[src/rtl/ctrl_pkg.sv]
// ctrl_pkg: shared opcodes, FSM state type, stack-pointer select encodings
// and the per-step control decode used by ctrl_sequencer.
package ctrl_pkg;

  localparam int STEP_W = 2;
  typedef logic [STEP_W-1:0] step_t;

  localparam logic [3:0] OP_LOAD   = 4'd0;
  localparam logic [3:0] OP_MOV    = 4'd1;
  localparam logic [3:0] OP_LDPC   = 4'd2;
  localparam logic [3:0] OP_BRANCH = 4'd3;
  localparam logic [3:0] OP_SUB    = 4'd4;
  localparam logic [3:0] OP_ADD    = 4'd5;
  localparam logic [3:0] OP_XOR    = 4'd6;
  localparam logic [3:0] OP_PUSH   = 4'd7;
  localparam logic [3:0] OP_POP    = 4'd8;
  localparam logic [3:0] OP_CALL   = 4'd9;
  localparam logic [3:0] OP_RET    = 4'd10;

  localparam logic [1:0] SP_HOLD = 2'b00;
  localparam logic [1:0] SP_INC  = 2'b01;
  localparam logic [1:0] SP_DEC  = 2'b10;

  typedef enum logic [1:0] {ST_IDLE, ST_FETCH, ST_DECODE, ST_EXEC} fsm_t;

  // Scalar controls plus the enables that feed the register one-hot decoders.
  typedef struct packed {
    logic       gin;
    logic       gout;
    logic       a_in;
    logic       addsub;
    logic       xorctrl;
    logic       pcin;
    logic       pcout;
    logic       pc_enable;
    logic       ctrl_out;
    logic       ram_addr_sel;
    logic       ram_out_ctrl;
    logic       wr_enable;
    logic       instr_enable;
    logic [1:0] sp_sel;
    logic       retire;
    logic       illegal;
    logic       rx_in;
    logic       rx_out;
    logic       ry_in;
    logic       ry_out;
    logic       sp_in;
  } ctrl_t;

  // Index of the final execute step; undefined opcodes finish in step 0.
  function automatic step_t last_step(input logic [3:0] op);
    case (op)
      OP_SUB, OP_ADD, OP_XOR, OP_PUSH, OP_POP: return step_t'(2);
      OP_CALL:                                 return step_t'(3);
      OP_RET:                                  return step_t'(1);
      default:                                 return step_t'(0);
    endcase
  endfunction

  // Steps that touch RAM and therefore may stall on mem_ready.
  function automatic logic is_mem_step(input logic [3:0] op, input step_t step);
    return ((op == OP_PUSH) || (op == OP_POP) || (op == OP_CALL) || (op == OP_RET))
           && (step == step_t'(1));
  endfunction

  // Moore decode of {state, step, opcode} into the control word.
  function automatic ctrl_t ctrl_decode(input fsm_t state, input step_t step, input logic [3:0] op);
    ctrl_t c;
    c = '0;
    case (state)
      ST_FETCH: begin
        c.ram_out_ctrl = 1'b1;
        c.instr_enable = 1'b1;
      end
      ST_EXEC: begin
        c.retire = (step == last_step(op));
        case (op)
          OP_LOAD:   if (step == 2'd0) begin c.ctrl_out = 1'b1; c.rx_in = 1'b1; c.pc_enable = 1'b1; end
          OP_MOV:    if (step == 2'd0) begin c.ry_out = 1'b1; c.rx_in = 1'b1; c.pc_enable = 1'b1; end
          OP_LDPC:   if (step == 2'd0) begin c.pcout = 1'b1; c.rx_in = 1'b1; c.pc_enable = 1'b1; end
          OP_BRANCH: if (step == 2'd0) begin c.rx_out = 1'b1; c.pcin = 1'b1; c.pc_enable = 1'b1; end
          OP_SUB, OP_ADD, OP_XOR: begin
            case (step)
              2'd0: begin c.rx_out = 1'b1; c.a_in = 1'b1; end
              2'd1: begin
                c.ry_out  = 1'b1;
                c.gin     = 1'b1;
                c.addsub  = (op == OP_SUB);
                c.xorctrl = (op == OP_XOR);
              end
              2'd2: begin c.gout = 1'b1; c.rx_in = 1'b1; c.pc_enable = 1'b1; end
              default: ;
            endcase
          end
          OP_PUSH: begin
            case (step)
              2'd0: c.ram_addr_sel = 1'b1;
              2'd1: begin c.rx_out = 1'b1; c.ram_addr_sel = 1'b1; c.wr_enable = 1'b1; end
              2'd2: begin c.sp_sel = SP_DEC; c.sp_in = 1'b1; c.pc_enable = 1'b1; end
              default: ;
            endcase
          end
          OP_POP: begin
            case (step)
              2'd0: begin c.sp_sel = SP_INC; c.sp_in = 1'b1; end
              2'd1: begin c.ram_addr_sel = 1'b1; c.ram_out_ctrl = 1'b1; c.rx_in = 1'b1; end
              2'd2: c.pc_enable = 1'b1;
              default: ;
            endcase
          end
          OP_CALL: begin
            case (step)
              2'd0: c.pc_enable = 1'b1;
              2'd1: begin c.pcout = 1'b1; c.ram_addr_sel = 1'b1; c.wr_enable = 1'b1; end
              2'd2: begin c.sp_sel = SP_DEC; c.sp_in = 1'b1; end
              2'd3: begin c.rx_out = 1'b1; c.pcin = 1'b1; c.pc_enable = 1'b1; end
              default: ;
            endcase
          end
          OP_RET: begin
            case (step)
              2'd0: begin c.sp_sel = SP_INC; c.sp_in = 1'b1; end
              2'd1: begin c.ram_addr_sel = 1'b1; c.ram_out_ctrl = 1'b1; c.pcin = 1'b1; c.pc_enable = 1'b1; end
              default: ;
            endcase
          end
          default: if (step == 2'd0) begin c.pc_enable = 1'b1; c.illegal = 1'b1; end
        endcase
      end
      default: ;
    endcase
    return c;
  endfunction

endpackage

[src/rtl/ctrl_sequencer_if.sv]
// ctrl_sequencer_if: instruction/handshake inputs and datapath control
// outputs of the sequencer. master = sequencer side, slave = datapath side.
interface ctrl_sequencer_if #(
  parameter int DATA_W   = 16,
  parameter int NUM_REGS = 16
);
  logic                run;
  logic [DATA_W-1:0]   instr;
  logic                mem_ready;
  logic [NUM_REGS-1:0] rin;
  logic [NUM_REGS-1:0] rout;
  logic                gin, gout, a_in, addsub, xorctrl;
  logic                pcin, pcout, pc_enable;
  logic                ctrl_out, ram_addr_sel;
  logic                ram_out_ctrl, wr_enable, instr_enable;
  logic [1:0]          sp_sel;
  logic                retire, illegal, busy;

  modport master (
    input  run, instr, mem_ready,
    output rin, rout, gin, gout, a_in, addsub, xorctrl, pcin, pcout, pc_enable,
           ctrl_out, ram_addr_sel, ram_out_ctrl, wr_enable, instr_enable,
           sp_sel, retire, illegal, busy
  );

  modport slave (
    output run, instr, mem_ready,
    input  rin, rout, gin, gout, a_in, addsub, xorctrl, pcin, pcout, pc_enable,
           ctrl_out, ram_addr_sel, ram_out_ctrl, wr_enable, instr_enable,
           sp_sel, retire, illegal, busy
  );
endinterface

[src/rtl/reg_onehot_decode.sv]
// reg_onehot_decode: register index to one-hot enable; indices beyond
// NUM_REGS produce no enable at all.
module reg_onehot_decode #(
  parameter int NUM_REGS  = 16,
  parameter int REG_IDX_W = 4
) (
  input  logic [REG_IDX_W-1:0] i_idx,
  input  logic                 i_en,
  output logic [NUM_REGS-1:0]  o_onehot
);

  // Compare against every legal register number; out-of-range indices match none.
  always_comb begin
    o_onehot = '0;
    for (int k = 0; k < NUM_REGS; k++) begin
      o_onehot[k] = i_en && (i_idx == REG_IDX_W'(k));
    end
  end

endmodule

[src/rtl/ctrl_sequencer.sv]
// ctrl_sequencer: fetch/decode/execute micro-sequencer for the 16-bit CPU.
// Optional feature macro CTRL_MEM_WAIT_EN: when defined, FETCH and RAM steps
// stall on mem_ready; otherwise every memory step takes one cycle.
module ctrl_sequencer
  import ctrl_pkg::*;
#(
  parameter int DATA_W    = 16,
  parameter int NUM_REGS  = 16,
  parameter int REG_IDX_W = 4,
  parameter int SP_REG    = 15
) (
  input logic         clk,
  input logic         reset,
  ctrl_sequencer_if.master bus
);

  localparam logic [NUM_REGS-1:0] SP_MASK =
    (SP_REG < NUM_REGS) ? (NUM_REGS'(1) << SP_REG) : '0;

  logic [3:0]           w_instr_op;
  logic [REG_IDX_W-1:0] w_instr_rx, w_instr_ry;
  logic                 w_mem_ok;
  logic                 w_unused_bits;

  fsm_t                 r_state, w_state;
  step_t                r_step, w_step;
  logic [3:0]           r_op, w_op;
  logic [REG_IDX_W-1:0] r_rx, w_rx, r_ry, w_ry;
  ctrl_t                r_ctrl, w_ctrl;
  logic [NUM_REGS-1:0]  r_rin, r_rout, w_rin, w_rout;
  logic [NUM_REGS-1:0]  w_rx_in_oh, w_rx_out_oh, w_ry_in_oh, w_ry_out_oh;

  assign w_instr_op = bus.instr[DATA_W-1 -: 4];
  assign w_instr_rx = bus.instr[DATA_W-5 -: REG_IDX_W];
  assign w_instr_ry = bus.instr[DATA_W-5-REG_IDX_W -: REG_IDX_W];

  // Instruction bits below the ry field (and mem_ready in the no-wait build) are not decoded.
  assign w_unused_bits = ^{bus.instr, bus.mem_ready};

`ifdef CTRL_MEM_WAIT_EN
  assign w_mem_ok = bus.mem_ready;
`else
  assign w_mem_ok = 1'b1;
`endif

  // Next-state logic: a dropped run only takes effect on the last execute step.
  always_comb begin
    w_state = r_state;
    w_step  = r_step;
    w_op    = r_op;
    w_rx    = r_rx;
    w_ry    = r_ry;
    case (r_state)
      ST_IDLE:  if (bus.run) w_state = ST_FETCH;
      ST_FETCH: if (w_mem_ok) w_state = ST_DECODE;
      ST_DECODE: begin
        w_op    = w_instr_op;
        w_rx    = w_instr_rx;
        w_ry    = w_instr_ry;
        w_state = ST_EXEC;
        w_step  = '0;
      end
      ST_EXEC: begin
        if (!is_mem_step(r_op, r_step) || w_mem_ok) begin
          if (r_step == last_step(r_op)) begin
            w_state = bus.run ? ST_FETCH : ST_IDLE;
            w_step  = '0;
          end else begin
            w_step = r_step + step_t'(1);
          end
        end
      end
      default: w_state = ST_IDLE;
    endcase
  end

  assign w_ctrl = ctrl_decode(w_state, w_step, w_op);

  reg_onehot_decode #(.NUM_REGS(NUM_REGS), .REG_IDX_W(REG_IDX_W)) u_rx_in (
    .i_idx(w_rx), .i_en(w_ctrl.rx_in), .o_onehot(w_rx_in_oh));
  reg_onehot_decode #(.NUM_REGS(NUM_REGS), .REG_IDX_W(REG_IDX_W)) u_rx_out (
    .i_idx(w_rx), .i_en(w_ctrl.rx_out), .o_onehot(w_rx_out_oh));
  reg_onehot_decode #(.NUM_REGS(NUM_REGS), .REG_IDX_W(REG_IDX_W)) u_ry_in (
    .i_idx(w_ry), .i_en(w_ctrl.ry_in), .o_onehot(w_ry_in_oh));
  reg_onehot_decode #(.NUM_REGS(NUM_REGS), .REG_IDX_W(REG_IDX_W)) u_ry_out (
    .i_idx(w_ry), .i_en(w_ctrl.ry_out), .o_onehot(w_ry_out_oh));

  assign w_rin  = w_rx_in_oh | w_ry_in_oh | (w_ctrl.sp_in ? SP_MASK : '0);
  assign w_rout = w_rx_out_oh | w_ry_out_oh;

  // State register; outputs are the decode of the next state so they are registered yet still Moore.
  always_ff @(posedge clk) begin
    if (reset) begin
      r_state <= ST_IDLE;
      r_step  <= '0;
      r_op    <= '0;
      r_rx    <= '0;
      r_ry    <= '0;
      r_ctrl  <= '0;
      r_rin   <= '0;
      r_rout  <= '0;
    end else begin
      r_state <= w_state;
      r_step  <= w_step;
      r_op    <= w_op;
      r_rx    <= w_rx;
      r_ry    <= w_ry;
      r_ctrl  <= w_ctrl;
      r_rin   <= w_rin;
      r_rout  <= w_rout;
    end
  end

  assign bus.rin          = r_rin;
  assign bus.rout         = r_rout;
  assign bus.gin          = r_ctrl.gin;
  assign bus.gout         = r_ctrl.gout;
  assign bus.a_in         = r_ctrl.a_in;
  assign bus.addsub       = r_ctrl.addsub;
  assign bus.xorctrl      = r_ctrl.xorctrl;
  assign bus.pcin         = r_ctrl.pcin;
  assign bus.pcout        = r_ctrl.pcout;
  assign bus.pc_enable    = r_ctrl.pc_enable;
  assign bus.ctrl_out     = r_ctrl.ctrl_out;
  assign bus.ram_addr_sel = r_ctrl.ram_addr_sel;
  assign bus.ram_out_ctrl = r_ctrl.ram_out_ctrl;
  assign bus.wr_enable    = r_ctrl.wr_enable;
  assign bus.instr_enable = r_ctrl.instr_enable;
  assign bus.sp_sel       = r_ctrl.sp_sel;
  assign bus.retire       = r_ctrl.retire;
  assign bus.illegal      = r_ctrl.illegal;
  assign bus.busy         = (r_state != ST_IDLE);

endmodule

[src/flat_wrapper.sv]
// flat-port wrapper written by rule: the top's interface ports become plain ports
module ctrl_sequencer_flat import ctrl_pkg::*;
#(
  parameter int DATA_W    = 16,
  parameter int NUM_REGS  = 16,
  parameter int REG_IDX_W = 4,
  parameter int SP_REG    = 15
)
  (clk, reset, bus_run, bus_instr, bus_mem_ready, bus_rin, bus_rout, bus_gin, bus_gout, bus_a_in, bus_addsub, bus_xorctrl, bus_pcin, bus_pcout, bus_pc_enable, bus_ctrl_out, bus_ram_addr_sel, bus_ram_out_ctrl, bus_wr_enable, bus_instr_enable, bus_sp_sel, bus_retire, bus_illegal, bus_busy);
  ctrl_sequencer_if #(.DATA_W(DATA_W), .NUM_REGS(NUM_REGS)) bus_i ();
  input logic clk;
  input logic reset;
  input wire logic [$bits(bus_i.run)-1:0] bus_run;
  input wire logic [$bits(bus_i.instr)-1:0] bus_instr;
  input wire logic [$bits(bus_i.mem_ready)-1:0] bus_mem_ready;
  output wire logic [$bits(bus_i.rin)-1:0] bus_rin;
  output wire logic [$bits(bus_i.rout)-1:0] bus_rout;
  output wire logic [$bits(bus_i.gin)-1:0] bus_gin;
  output wire logic [$bits(bus_i.gout)-1:0] bus_gout;
  output wire logic [$bits(bus_i.a_in)-1:0] bus_a_in;
  output wire logic [$bits(bus_i.addsub)-1:0] bus_addsub;
  output wire logic [$bits(bus_i.xorctrl)-1:0] bus_xorctrl;
  output wire logic [$bits(bus_i.pcin)-1:0] bus_pcin;
  output wire logic [$bits(bus_i.pcout)-1:0] bus_pcout;
  output wire logic [$bits(bus_i.pc_enable)-1:0] bus_pc_enable;
  output wire logic [$bits(bus_i.ctrl_out)-1:0] bus_ctrl_out;
  output wire logic [$bits(bus_i.ram_addr_sel)-1:0] bus_ram_addr_sel;
  output wire logic [$bits(bus_i.ram_out_ctrl)-1:0] bus_ram_out_ctrl;
  output wire logic [$bits(bus_i.wr_enable)-1:0] bus_wr_enable;
  output wire logic [$bits(bus_i.instr_enable)-1:0] bus_instr_enable;
  output wire logic [$bits(bus_i.sp_sel)-1:0] bus_sp_sel;
  output wire logic [$bits(bus_i.retire)-1:0] bus_retire;
  output wire logic [$bits(bus_i.illegal)-1:0] bus_illegal;
  output wire logic [$bits(bus_i.busy)-1:0] bus_busy;
  assign bus_i.run = bus_run;
  assign bus_i.instr = bus_instr;
  assign bus_i.mem_ready = bus_mem_ready;
  assign bus_rin = bus_i.rin;
  assign bus_rout = bus_i.rout;
  assign bus_gin = bus_i.gin;
  assign bus_gout = bus_i.gout;
  assign bus_a_in = bus_i.a_in;
  assign bus_addsub = bus_i.addsub;
  assign bus_xorctrl = bus_i.xorctrl;
  assign bus_pcin = bus_i.pcin;
  assign bus_pcout = bus_i.pcout;
  assign bus_pc_enable = bus_i.pc_enable;
  assign bus_ctrl_out = bus_i.ctrl_out;
  assign bus_ram_addr_sel = bus_i.ram_addr_sel;
  assign bus_ram_out_ctrl = bus_i.ram_out_ctrl;
  assign bus_wr_enable = bus_i.wr_enable;
  assign bus_instr_enable = bus_i.instr_enable;
  assign bus_sp_sel = bus_i.sp_sel;
  assign bus_retire = bus_i.retire;
  assign bus_illegal = bus_i.illegal;
  assign bus_busy = bus_i.busy;
  ctrl_sequencer #(.DATA_W(DATA_W), .NUM_REGS(NUM_REGS), .REG_IDX_W(REG_IDX_W), .SP_REG(SP_REG)) u_core (.clk(clk), .reset(reset), .bus(bus_i));
endmodule
[config.mk]
export PLATFORM = asap7
export DESIGN_NAME = ctrl_sequencer_flat
export DESIGN_NICKNAME = d
export VERILOG_FILES = /design/src/rtl/ctrl_pkg.sv /design/src/rtl/ctrl_sequencer_if.sv /design/src/rtl/reg_onehot_decode.sv /design/src/rtl/ctrl_sequencer.sv /design/src/flat_wrapper.sv
export SDC_FILE = /design/constraint.sdc
export NUM_CORES = 1
export LEC_CHECK = 0
export ABC_AREA = 1
export BUFFER_PORTS_ARGS = -buffer_cell BUFx4_ASAP7_75t_R
export CAP_MARGIN = 10
export CORE_MARGIN = 0.75
export CORE_UTILIZATION = 55
export CORNER = TC
export DETAILED_ROUTE_END_ITERATION = 7
export PLACE_DENSITY = 0.86
export SLEW_MARGIN = 10
export SYNTH_ARGS = -nofsm -noshare
export SYNTH_HDL_FRONTEND = slang
export SYNTH_HIERARCHICAL = 1
export SYNTH_MINIMUM_KEEP_SIZE = 0
export SYNTH_SLANG_ARGS = --single-unit
[constraint.sdc]
# times in ps, capacitances in fF
create_clock -name clk -period 460 [get_ports clk]
set_input_delay 69 -clock clk [delete_from_list [all_inputs] [get_ports clk]]
set_output_delay 69 -clock clk [all_outputs]
set_load 0.5 [all_outputs]
* Word-level counts from Yosys, hierarchy flattened *
Cells that the tools add are included.

operators by class
  add/subtract/negate cells = 1
  equal/unequal tests = 57
  muxes and demuxes = 38
  bitwise logic cells = 7
  reduce and logical (&&, ||, !) cells = 69

operator list
  operator                                              count
  equality test 4 bit (second input constant)           22
  equality test 4 x 3 -> 1 bit (second input constant)  16
  logical AND 1 bit                                     48
  bitwise OR 16 bit                                     2
  equality test 4 x 2 -> 1 bit (second input constant)  6
  two-way mux 2 bit                                     10
  two-way mux 16 bit                                    1
  OR reduction 3 bit                                    5
  OR reduction 13 bit                                   1
  equality test 4 x 1 -> 1 bit (second input constant)  3
  logical NOT 4 bit                                     3
  two-way mux 4 bit                                     3
  one-hot mux 1 bit (3 select lines)                    4
  one-hot mux 2 bit (3 select lines)                    2
  equality test 2 bit (second input constant)           5
  two-way mux 1 bit                                     10
  OR reduction 2 bit                                    5
  OR reduction 5 bit                                    2
  one-hot mux 1 bit (2 select lines)                    4
  one-hot mux 2 bit (2 select lines)                    2
  one-hot mux 2 bit (4 select lines)                    1
  OR reduction 4 bit                                    2
  equality test 2 x 1 -> 1 bit (second input constant)  3
  inverter 1 bit                                        5
  5 further kinds                                       7

storage, ports and cells
  register bits = 65
  input bits = 20
  output and inout bits = 50
  word-level logic and storage cells = 195

* Longest topological paths before layout *
Gate-level depths: netlist (run 1).

  depth in word-level cells = 13
  mapped depth = 15

* Cells and area by module *
The synthesis (run 1) kept the hierarchy.

by module, submodules not included
  module             instances  cells each  area an instance (µm²)  seq. area each (µm²)
  ctrl_sequencer     1          326         41.888                  18.954
  reg_onehot_decode  4          28          2.785                   0.000

* Worst setup path before layout (run 1) *
No wires, ideal clock.

  kind = reg-to-reg
  start = register u_core.r_state[1]
  end = register u_core.r_rin[15], in the netlist u_core/bus.rin[15]
  arrival time = 376.5 ps
  required time = 439.4 ps
  setup slack = 62.9 ps
  cell stages (with the launch flop) = 16
  clock period less this slack = 397.1 ps
  path through = DFFHQNx1 > INVx5 > NAND2x2 > BUFx12f > OAI21x1 > INVx2 > NOR2x2 > AND2x2 > INVx1 > NOR3x1 > NOR2x1 > AOI21x1 > NAND3x1 > NOR2x1 > OAI21x1 > NAND2x1

RTL lines
  element                   line                   text
  start: declaration        ctrl_sequencer.sv:25   fsm_t r_state, w_state;
  start signal: assignment  ctrl_sequencer.sv:103  r_state <= w_state;
  end signal: assignment    ctrl_sequencer.sv:109  r_rin <= w_rin;
  end: declaration          ctrl_sequencer.sv:30   logic [NUM_REGS-1:0] r_rin, r_rout, w_rin, w_rout;

==> results.txt, run 1 <==
For this run, asynchronously set or reset flops after synthesis account for 0%. The critical path ends at u_core/bus.rin[15]. TritonCTS built the clock tree. In this run the post-CTS setup repair buffer count came out at 0.

The worst setup path is captured at a flip-flop. Counting the buffers created by CTS gives 9. At the pin with the least slew margin, the transition time is 119 ps. In the synthesized netlist, the number of instances is 438. Setup violations remaining at the end of the flow were counted as 0. The maximum root-to-sink buffer count came out at 2. The slowest library cell on the worst path is DFFHQNx1. After global routing the overflow that remains totals 0. The tools report the maximum resistive drop on vdd as 0.00250 V. For the max-cap violation count, the log shows 0.

In this run the tool buffered the top-level ports with 64 buffer cells. The worst path needs 437 ps of the cycle, external delays included. Timing startpoint of the critical path: u_core/r_state[1].

Averaged over all synthesized cells, the footprint is 0.121 um^2. After the last flow step, the layout net total stands at 530. The top cell type by area accounts for 35.7% of the synthesized area.

The HPWL after detailed placement is 657 um. The logs give 51 for the count of routing violations after the opening detailed-route iteration and 1360 um for the first-pass GRT wire length. The critical path goes through INVx5, NAND2x2, NAND2x1, OAI21x1, INVx2, NOR2x2, AND2x2, INVx1, NOR3x1, NOR2x1, AOI21x1, NAND3x1, NOR2x1, OAI21x1, NAND2x1.

Using the TritonRoute via totals, the vias-per-cell ratio works out to 5.65. The total power after layout is 390 uW. In this design, the largest share of critical-path delay is due to simple AND/OR/NAND/NOR gates.

The part of the cycle the worst path needs was 95.1%; the pin count of the biggest net entering global routing was 44. Summing over every cut layer, the via total after detailed routing is 3311. In the global route stage, M3 resource usage came out at 18.3%.

At the end of routability-driven placement, the weighted congestion stood at 0.592. After clock tree synthesis, the clock-pin slew on the worst setup and hold paths is 30 ps. Of all cell types, the one taking the most synthesized area is DFFHQNx1.

Sorting the synthesized cells by area gives the leading types as DFFHQNx1 (36%), NOR2x1 (15%), OA21x2 (8.1%). The path depth of the worst reg2reg path is 15. The via count of the first global-routing pass came out at 3310. Critical path class: flip-flop to flip-flop.

Setup repair after global routing left no endpoint under its margin. Global routing consumed, over all layers together, 8.24% of the routing resources. The critical path contains buffers and inverters numbering 3 combined. Counting instances in the post-synthesis netlist gives the leading cell types as NOR2x1 (88), INVx1 (79), DFFHQNx1 (65). For the count of instances resized after the clock tree is built, the log shows 0. The min-delay analysis places its worst path in the category input port to flip-flop.

Between clock sinks in the finished design, the worst skew comes to 5.47 ps. The endpoint identified for the worst register-to-register timing path is u_core/bus.rin[15]. The kind of start point of the critical path is a flip-flop.

The tools report the post-synthesis cell area as 53.0 um^2. Relative to the synthesized area, the layout overhead comes to 18.0%. The number of unique standard cell types used by synthesis was 29. In this run the clock root is driven by a BUFx2. The most used flip-flop cell after synthesis is DFFHQNx1. For the final hold violation count, the log shows 0. The critical-path maximum fanout works out to 10. The worst register-to-register path begins at u_core/r_state[1]. Dividing the detail-routed wire length by the instance count gives 1.35 um. The largest incremental delay on the critical path is 77 ps, and the placeable core region is 95.0 um^2. The detail route stage leaves a number of antenna-violating nets equal to 0. Power per cell area: 6240 nW/um^2.

In this run the number of cells on the critical path is 15. The run gives 0 as the final max-slew violation count. The DRC violation count after routing is 0. The run gives 60.7 nW as the leakage power total. The die covers 128 um^2. The run gives 65 as the clock net sink count. At the later pin of the worst-skew pair, clock insertion delay measures 62 ps. The Yosys step of the flow raised 37 warnings.

The setup slack of the worst register-to-register path is 23 ps. Static timing analysis puts the maximum clock frequency at 2.29 GHz. The run gives 36 as the total number of placement rows.

Global routing used 15.9% of the available M2 tracks. The run gives 0 ps as the total negative slack for setup checks. The busiest metal layer after global routing is M3. The die boundary width is 11.3 um, and the share of post-route cells with drive strength above 1 is 34.6%. The hold-fix buffer count after cts was 0; the tightest slew margin relative to the limit was 62.7%. In this run, synthesis produced a sequential element count of 65.

The H-tree generated during clock tree synthesis spans 3 levels. Once the floorplan was initialized, standard cells occupied 55.8% of the core. The first TritonRoute pass finished after 2 iterations. STA puts the critical path data required time at 520 ps.

The final layout contains routed wiring with a total length of 794 um. In the post-synthesis netlist, the cell with the most instances is NOR2x1. The routing usage on M4 was 3.12%; the chip height was 11.3 um. The total I/O pin count is 70. Arrival time of the worst setup path: 497 ps.

The number of antenna diodes in the final layout is 0. The flow ran to the end, and the final reports show no timing, DRC or antenna violations. The tools report the portion of the post-synthesis area used by sequential elements as 35.7%.
[worst reg2reg max path, stage delays in order (launching register included)]
cell and delay (ps):
DFFHQNx1 77, INVx5 22, NAND2x2 27, NAND2x1 27, OAI21x1 30, INVx2 20
NOR2x2 16, AND2x2 29, INVx1 18, NOR3x1 22, NOR2x1 19, AOI21x1 29
NAND3x1 48, NOR2x1 22, OAI21x1 19, NAND2x1 12
[flip-flops by register name (all words and copies together) (netlist names), 2 cells and up]
| name | count |
|---|---|
| u_core/r_op | 4 |
| u_core/r_ry | 4 |
| u_core/bus.rin | 16 |
| u_core/r_rx | 4 |
| u_core/r_step | 2 |
| u_core/bus.rout | 16 |
| u_core/bus.sp_sel | 2 |
| u_core/r_state | 2 |
[where the power goes]
group | internal, mW | total (mW) | leakage, nW | switching, mW
logic | 0.0353 | 0.106 | 44.7 | 0.0711
registers | 0.176 | 0.180 | 14.3 | 0.00382
clock network | 0.0484 | 0.104 | 1.65 | 0.0555
[worst min path at each step]
stage | from | endpoint | slack (ps) | depth (start not counted)
after floorplan | reset | u_core/r_step[0] | 66 | 1
after global placement | u_core/r_rx[3] | u_core/r_rx[3] | 92 | 3
after detailed placement | reset | u_core/r_step[1] | 93 | 2
after CTS | reset | u_core/r_step[1] | 21 | 2
after global routing | reset | u_core/r_step[0] | 16 | 2
final | reset | u_core/r_step[1] | 22 | 2
[placed cells by master, fill, tap and decap left out, drive strengths merged]
cell     n
XOR2     4
NOR2    90
XNOR2    4
DFFHQN  65
NAND2   51
AO21     2
OA211    1
AOI21   10
OR3      1
OAI21   12
TIELO    4
AND2    21
NAND3   18
AND3     8
NOR3     8
INV     92
OA21    42
BUF     81
[logic make-up (layout without fill, tap and decap cells)]
family	after synthesis	in the layout	share of synthesized area (%)
xor gates and xnor gates	8	8	2.45
other	1	4	0.0825
AOI/OAI and AO/OA	67	67	13.5
DFF	65	65	35.7
buffers and inverters	100	173	10.1
and+or+nand+nor	197	197	38.2
[routing by layer]
layer | up-vias | wire length, um
M1 | 1452 | -
M7 | - | 0
M6 | 0 | 0
M5 | 0 | 29
M4 | 44 | 59
M3 | 138 | 423
M2 | 1677 | 281
[layout make-up]
cell class | count | area (um^2)
multi-input combinational | 272 | 28.7
inverter | 91 | 4.43
clock inverter | 1 | 0.0729
tap | 72 | 2.10
tie | 4 | 0.175
fill | 500 | 32.4
clock buffer | 14 | 1.37
sequential | 65 | 19.0
timing repair buffer | 67 | 6.79
[metrics by stage]
stage                     hold slack (ps)  cells  cell area, um^2  worst slack [ps]  utilization (%)
after floorplan                      66.4    441             53.2              62.9                -
after CTS                            20.9    586             62.6              26.2             65.9
after detailed placement             92.5    571             61.1              35.5             64.4
final                                22.3    586             62.6              22.7             65.9
after global placement               91.6    571             61.1              41.8             64.4
after global routing                 15.6    586             62.6              2.62             65.9
Power figures use the tool's default switching activity.
==> inputs of run 2 (changes only) <==
==> constraint.sdc (replaced) <==
# times in ps, capacitances in fF
create_clock -name clk -period 460 [get_ports clk]
set_input_delay 0 -clock clk [delete_from_list [all_inputs] [get_ports clk]]
set_output_delay 0 -clock clk [all_outputs]
set_load 0.5 [all_outputs]
==> results.txt, run 2 (synthesis gave the netlist of run 1 again) <==
The final RePlAce weighted congestion was 0.589 (was 0.592); the number of port buffers was 64 (unchanged). The tightest slew margin relative to the limit is 61.2% (was 62.7%). The arrival time of the worst setup path was 490 ps (was 497 ps); the critical-path maximum fanout was 9 (was 10). Chip height: 11.3 um (unchanged).

The total number of placement rows came out at 36 (unchanged). The critical path class was flip-flop to flip-flop (unchanged). Path depth of the worst reg2reg path: 13 (was 15). The detail-routed via count per cell came out at 5.62 (was 5.65).

The count of instances resized after the clock tree is built was 0 (unchanged). The storage element area is 19.0 um^2 (unchanged). The share of post-route cells with drive strength above 1 is 36.5% (was 34.6%), and the detailed-route via count is 3380 (was 3311). The fill cell instance count of the final layout came out at 517 (was 500). The average wire length per cell after detail routing came out at 1.32 um (was 1.35 um). Beginning of the worst hold path: bus_instr[12] (was reset). Most common cell after layout, fill and taps aside: NOR2x1 (unchanged). The logs give 0 (unchanged) for the count of final setup violators and 70 (unchanged) for the total I/O pin count.

Max-cap violation count: 0 (unchanged). The number of antenna-violating nets in the routed design is 0 (unchanged). Most frequent cells in the layout: NOR2x1 (88), INVx1 (79), DFFHQNx1 (65), BUFx4 (64), NAND2x1 (45) (unchanged). The total power after layout is 390 uW (about the same), and the count of routing violations after the opening detailed-route iteration is 58 (was 51). Pin count of the biggest net entering global routing: 45 (was 44). For the area used by multi-input combinational logic, the log shows 28.7 um^2 (unchanged). Setup repair after global routing left no endpoint under its margin. The worst flop-to-flop path endpoint was u_core/bus.rout[15] (was u_core/bus.rin[15]).

For the setup slack of the worst register-to-register path, the log shows 27 ps (was 23 ps). The run finished with clean final reports. The logs give 6.17 ps (was 5.47 ps) for the worst clock skew and 1360 um (about the same) for the first-pass GRT wire length. The leftover overflow at the end of global routing was 0 (unchanged); the DRC violation count after routing was 0 (unchanged). The area enclosed by the die boundary came out at 128 um^2 (unchanged). The master cell of the clock root buffer was BUFx2 (unchanged).

End of the worst hold path: u_core/r_op[0] (was u_core/r_step[1]). The final max-slew violation count was 0 (unchanged); the maximum clock frequency was 2.31 GHz (was 2.29 GHz). The via count of the first global-routing pass is 3224 (was 3310).

The leakage power total was 61.6 nW (was 60.7 nW); the iteration count of the initial detailed-routing pass was 4 (was 2). The synthesis-to-layout area growth came out at 19.9% (was 18.0%). Launch instance of the worst register-to-register path: u_core/r_op[3] (was u_core/r_state[1]). The setup slack after layout is 27.0 ps (was 22.7 ps), and the shortest clock period the worst path allows after layout is 433 ps (was 437 ps). The path type of the worst min-delay path was input port to flip-flop (unchanged). Starting utilization of the core area: 55.8% (unchanged).

The endpoint required time on the critical path was 517 ps (was 520 ps). The final core area utilization is 66.9% (was 65.9%). The run gives 3 (unchanged) as the number of H-tree levels.

The final antenna diode count is 0 (unchanged). The tools report the count of nets after finishing as 544 (was 530). Die boundary width: 11.3 um (unchanged). Number of stages on the worst hold path: 5 (was 2). The final HPWL from detailed placement is 638 um (was 657 um), and the clock input transition at the sequential cells of the worst setup and hold paths is 32 ps (was 30 ps). The clock latency of the later-clocked register in the worst-skew pair is 62 ps (about the same). TritonCTS built the clock tree. The post-route worst hold slack was 3.97 ps (was 22.3 ps). Part of the cycle the worst path needs: 94.1% (was 95.1%). For the placeable core region, the log shows 95.0 um^2 (unchanged).

The tools report the kind of start point of the critical path as a flip-flop (unchanged). The total routed wirelength is 795 um (was 794 um). The post-place setup slack came out at 38.1 ps (was 35.5 ps). The measured slew at the worst slew-check pin works out to 124 ps (was 119 ps). The power per cell area was 6130 nW/um^2 (was 6240 nW/um^2). The maximum root-to-sink buffer count was 2 (unchanged).

The logs give 65 (unchanged) for the clock net sink count and 8.27% (was 8.24%) for the global routing usage summed across all routing layers. The maximum resistive drop on vdd is 0.00247 V (was 0.00250 V). The final hold violation count is 0 (unchanged). The tools report the endpoint type of the worst setup path as a flip-flop (unchanged). The tools report the total negative slack for setup checks as 0 ps (unchanged). The tools report the total clock buffers created by CTS as 9 (unchanged).
==> run 2: cell count changes in the layout (fill, tap and decap cells not counted), sizes merged <==
cell,delta
BUF,+15
==> run 2: routing by layer <==
layer | up-vias | part of all wire, % | GRT usage (%) | wire [um]
M1 | 1481 | - | - | -
M2 | 1721 | 36 | 16.2 | 285
M3 | 131 | 53 | 18.3 | 425
M4 | 47 | 6.9 | 3.31 | 55
M5 | 0 | 3.8 | 2.30 | 30
M6 | 0 | 0 | 0 | 0
M7 | - | 0 | 0 | 0
==> run 2: worst max-delay path by stage <==
stage / start / endpoint / slack (ps) / cells past startpoint
3_5_place_dp: u_core/r_op[3] / u_core/bus.rout[7] / 38 / 13
2_1_floorplan: u_core/r_state[1] / u_core/bus.rin[15] / 63 / 15
5_1_grt: u_core/r_op[3] / u_core/bus.rout[15] / 14 / 13
6_report: u_core/r_op[3] / u_core/bus.rout[15] / 27 / 13
3_3_place_gp: u_core/r_op[3] / u_core/bus.rout[6] / 45 / 13
4_1_cts: u_core/r_op[3] / u_core/bus.rout[15] / 31 / 13
==> run 2: through the flow <==
step | std cells | cell area [um^2]
global placement | 571 | 61.1
floorplan | 441 | 53.2
finish | 601 | 63.6
CTS | 601 | 63.6
detailed placement | 571 | 61.1
global route | 601 | 63.6
==> run 2: power by group <==
part	leakage [nW]	internal [mW]	switching (mW)	total, mW
Combinational	45.8	0.0367	0.0714	0.108
Sequential	14.3	0.176	0.00374	0.180
Clock	1.54	0.0454	0.0565	0.102
==> run 2: worst max-delay path, cell delays in order (launching register included) <==
cell	delay, ps
DFFHQNx1	70
INVx2	15
NAND2x1	19
OAI21x1	19
XOR2x1	28
AOI21x1	21
AOI21x1	45
NAND2x1	38
INVx1	28
NAND2x1	20
AOI21x1	29
NAND3x1	48
NOR2x1	17
OA21x2	26
==> run 2: repair_timing <==
item                      4_1_cts  5_1_grt
hold buffers                   14        0
hold endpoints to repair       12        0
setup buffers                   0        0
==> run 2: final cells by class <==
type	instances	share of cell area [%]
clock buffer	15	2.13
clock inverter	1	0.115
inverter	91	6.97
multi-input combinational	272	45.1
sequential	65	29.8
tap	72	3.30
tie	4	0.275
timing repair buffer	81	12.3
==> inputs of run 3 (changes only) <==
CORE_ASPECT_RATIO = 2   (was default)
CORE_UTILIZATION = 52   (was 55)
SLEW_MARGIN = 20   (was 10)
clock period = 398 ps   (was 460 ps; I/O delays follow)
==> results.txt, run 3 (synthesis gave the netlist of run 1 again) <==
The slowest library cell on the worst path was DFFHQNx1 (unchanged). The tools report the placeable core region as 100 um^2 (was 95.0 um^2). The logs give 70 (unchanged) for the total I/O pin count and 35 (was 58) for the count of routing violations after the opening detailed-route iteration.

The first-pass GRT wire length was 1500 um (was 1360 um); the chip height was 15.8 um (was 11.3 um). The logs give 0 (unchanged) for the count of final setup violators and 3.41 ps (was 3.97 ps) for the post-route worst hold slack. The tightest slew margin relative to the limit is 61.4% (was 61.2%), and the critical-path maximum fanout is 5 (was 9). The run gives 2 (was 4) as the iteration count of the initial detailed-routing pass. The most common cell type on the critical path was AOI21x1.

The setup slack of the worst register-to-register path is 7 ps (was 27 ps). The area enclosed by the die boundary came out at 136 um^2 (was 128 um^2). The number of non-filler instances in the completed layout is 665 (was 601).

Die boundary width: 8.64 um (was 11.3 um). The maximum root-to-sink buffer count is 2 (unchanged). The total power after layout is 480 uW (was 390 uW), and the maximum clock frequency is 2.56 GHz (was 2.31 GHz).

The DRC violation count after routing came out at 0 (unchanged). The run gives 0 (unchanged) as the max-cap violation count. The logs give 509 (was 517) for the fill cell instance count of the final layout and 29.0 um^2 (was 28.7 um^2) for the area used by multi-input combinational logic. The measured slew at the worst slew-check pin was 124 ps (about the same). The number of antenna-violating nets in the routed design was 0 (unchanged). Total clock buffers created by CTS: 9 (unchanged). The leftover overflow at the end of global routing is 0 (unchanged), and the total cell area at the placement stage is 63.2 um^2 (was 61.1 um^2). Clock input transition at the sequential cells of the worst setup and hold paths: 20 ps (was 32 ps). The arrival time of the worst setup path was 448 ps (was 490 ps). TritonCTS built the clock tree. The average wire length per cell after detail routing was 1.44 um (was 1.32 um).

The end of the worst hold path is u_core/r_rx[3] (was u_core/r_op[0]). The final cell area excluding filler cells is 68.1 um^2 (was 63.6 um^2), and the path depth of the worst reg2reg path is 13 (unchanged). The post-place setup slack came out at -1.72 ps (was 38.1 ps).

Most common cell after layout, fill and taps aside: NOR2x1 (unchanged). The final max-slew violation count is 0 (unchanged), and the synthesis-to-layout area growth is 28.5% (was 19.9%). The largest incremental delay on the critical path was 64 ps (was 70 ps).

Series of cell instances along the critical path: BUFx3, XNOR2x2, OAI21x1, NAND2x1, AOI21x1, AOI21x1, NAND2x2, NOR2x1, NAND2x1, AOI21x1, NAND3x1, NOR2x1, OA21x2 (was INVx2, NAND2x1, OAI21x1, XOR2x1, AOI21x1, AOI21x1, NAND2x1, INVx1, NAND2x1, AOI21x1, NAND3x1, NOR2x1, OA21x2). The tools report the master cell of the clock root buffer as BUFx4 (was BUFx2). The maximum resistive drop on vdd is 0.00173 V (was 0.00247 V).

The detail-routed via count per cell was 5.34 (was 5.62). Most frequent cells in the layout: NOR2x1 (88), INVx1 (79), BUFx4 (73), DFFHQNx1 (65), NAND2x1 (46) (was NOR2x1 (88), INVx1 (79), DFFHQNx1 (65), BUFx4 (64), NAND2x1 (45)). The run gives 577 (was 544) as the count of nets after finishing. The kind of start point of the critical path was a flip-flop (unchanged).

The beginning of the worst hold path was bus_instr[11] (was bus_instr[12]). The number of H-tree levels was 3 (unchanged); the part of the cycle the worst path needs was 98.2% (was 94.1%). The storage element area was 19.0 um^2 (unchanged); the starting utilization of the core area was 53.0% (was 55.8%).

The clock net sink count came out at 65 (unchanged). The launch instance of the worst register-to-register path was u_core/r_op[1] (was u_core/r_op[3]). The worst flop-to-flop path endpoint is u_core/bus.rout[11] (was u_core/bus.rout[15]).

For the final core area utilization, the log shows 68.1% (was 66.9%). The total number of placement rows was 52 (was 36). The pin count of the biggest net entering global routing was 33 (was 45). Path type of the worst min-delay path: input port to flip-flop (unchanged). Leakage power total: 69.2 nW (was 61.6 nW). The number of cells in the design after placement came out at 616 (was 571). The logs give 3489 (was 3224) for the via count of the first global-routing pass and 8.75% (was 8.27%) for the global routing usage summed across all routing layers. The number of port buffers came out at 64 (unchanged). The final RePlAce weighted congestion was 0.536 (was 0.589); the power per cell area was 7050 nW/um^2 (was 6130 nW/um^2). The flow ran to the end, and the final reports show no timing, DRC or antenna violations.

The final hold violation count is 0 (unchanged), and the share of post-route cells with drive strength above 1 is 40.3% (was 36.5%). Detailed-route via count: 3554 (was 3380). The tools report the endpoint type of the worst setup path as a flip-flop (unchanged). The number of stages on the worst hold path was 3 (was 5). For the clock latency of the later-clocked register in the worst-skew pair, the log shows 61 ps (was 62 ps).

The total negative slack for setup checks is 0 ps (unchanged), and the endpoint required time on the critical path is 455 ps (was 517 ps). The final antenna diode count is 0 (unchanged), and the shortest clock period the worst path allows after layout is 391 ps (was 433 ps). The critical path class was flip-flop to flip-flop (unchanged). The final HPWL from detailed placement is 764 um (was 638 um).

The setup slack after layout was 7.21 ps (was 27.0 ps); the worst clock skew was 4.24 ps (was 6.17 ps). The run gives 956 um (was 795 um) as the total routed wirelength.
-- run 3: final cells by class --
type	count	area share, %
multi-input cells	273	42.6
flip-flops and latches	65	27.8
repair buffers	113	15.9
inverters	91	6.51
well taps	104	4.45
clock buffers	14	2.33
tie cells	4	0.257
clock inverters	1	0.107
-- run 3: layer usage --
| layer | track usage (%) | part of all wire [%] | routed length (um) |
|---|---|---|---|
| M2 | 11.4 | 27 | 262 |
| M3 | 24.2 | 64 | 608 |
| M4 | 2.29 | 4.7 | 45 |
| M5 | 3.49 | 4.2 | 40 |
| M6 | 0 | 0 | 0 |
| M7 | 0 | 0 | 0 |
-- run 3: critical path, delay by kind of cell, from the launching register on --
family	cells	cell delay [ps]
buffers and inverters	1	25
xor gates and xnor gates	1	34
DFF	1	64
and+or+nand+nor	6	140
AOI/OAI and AO/OA	5	120
-- run 3: worst max path at each step --
stage | start | to | slack (ps) | depth (start not counted)
after floorplan | u_core/r_state[1] | u_core/bus.rin[15] | 0.9 | 15
after global placement | u_core/r_op[3] | u_core/bus.rout[5] | 4 | 13
after detailed placement | u_core/r_op[3] | u_core/bus.rout[1] | -2 | 13
after CTS | u_core/r_op[3] | u_core/bus.rout[7] | 1 | 13
after global routing | u_core/r_op[1] | u_core/bus.rout[11] | -6 | 13
final | u_core/r_op[1] | u_core/bus.rout[11] | 7 | 13
-- run 3: timing repair --
| action | 4_1_cts | 5_1_grt |
|---|---|---|
| setup endpoints to repair | 17 | 32 |
| cloned | 1 | 0 |
| resized for setup | 1 | 1 |
| setup buffers | 7 | 15 |
| hold buffers | 9 | 2 |
| pin swaps | 8 | 10 |
| endpoints found under the hold margin | 7 | 2 |
-- run 3: power by group --
part           internal, mW  switching [mW]
Sequential            0.204         0.00333
Clock                0.0702          0.0644
Combinational        0.0486          0.0890
Total                 0.323           0.157
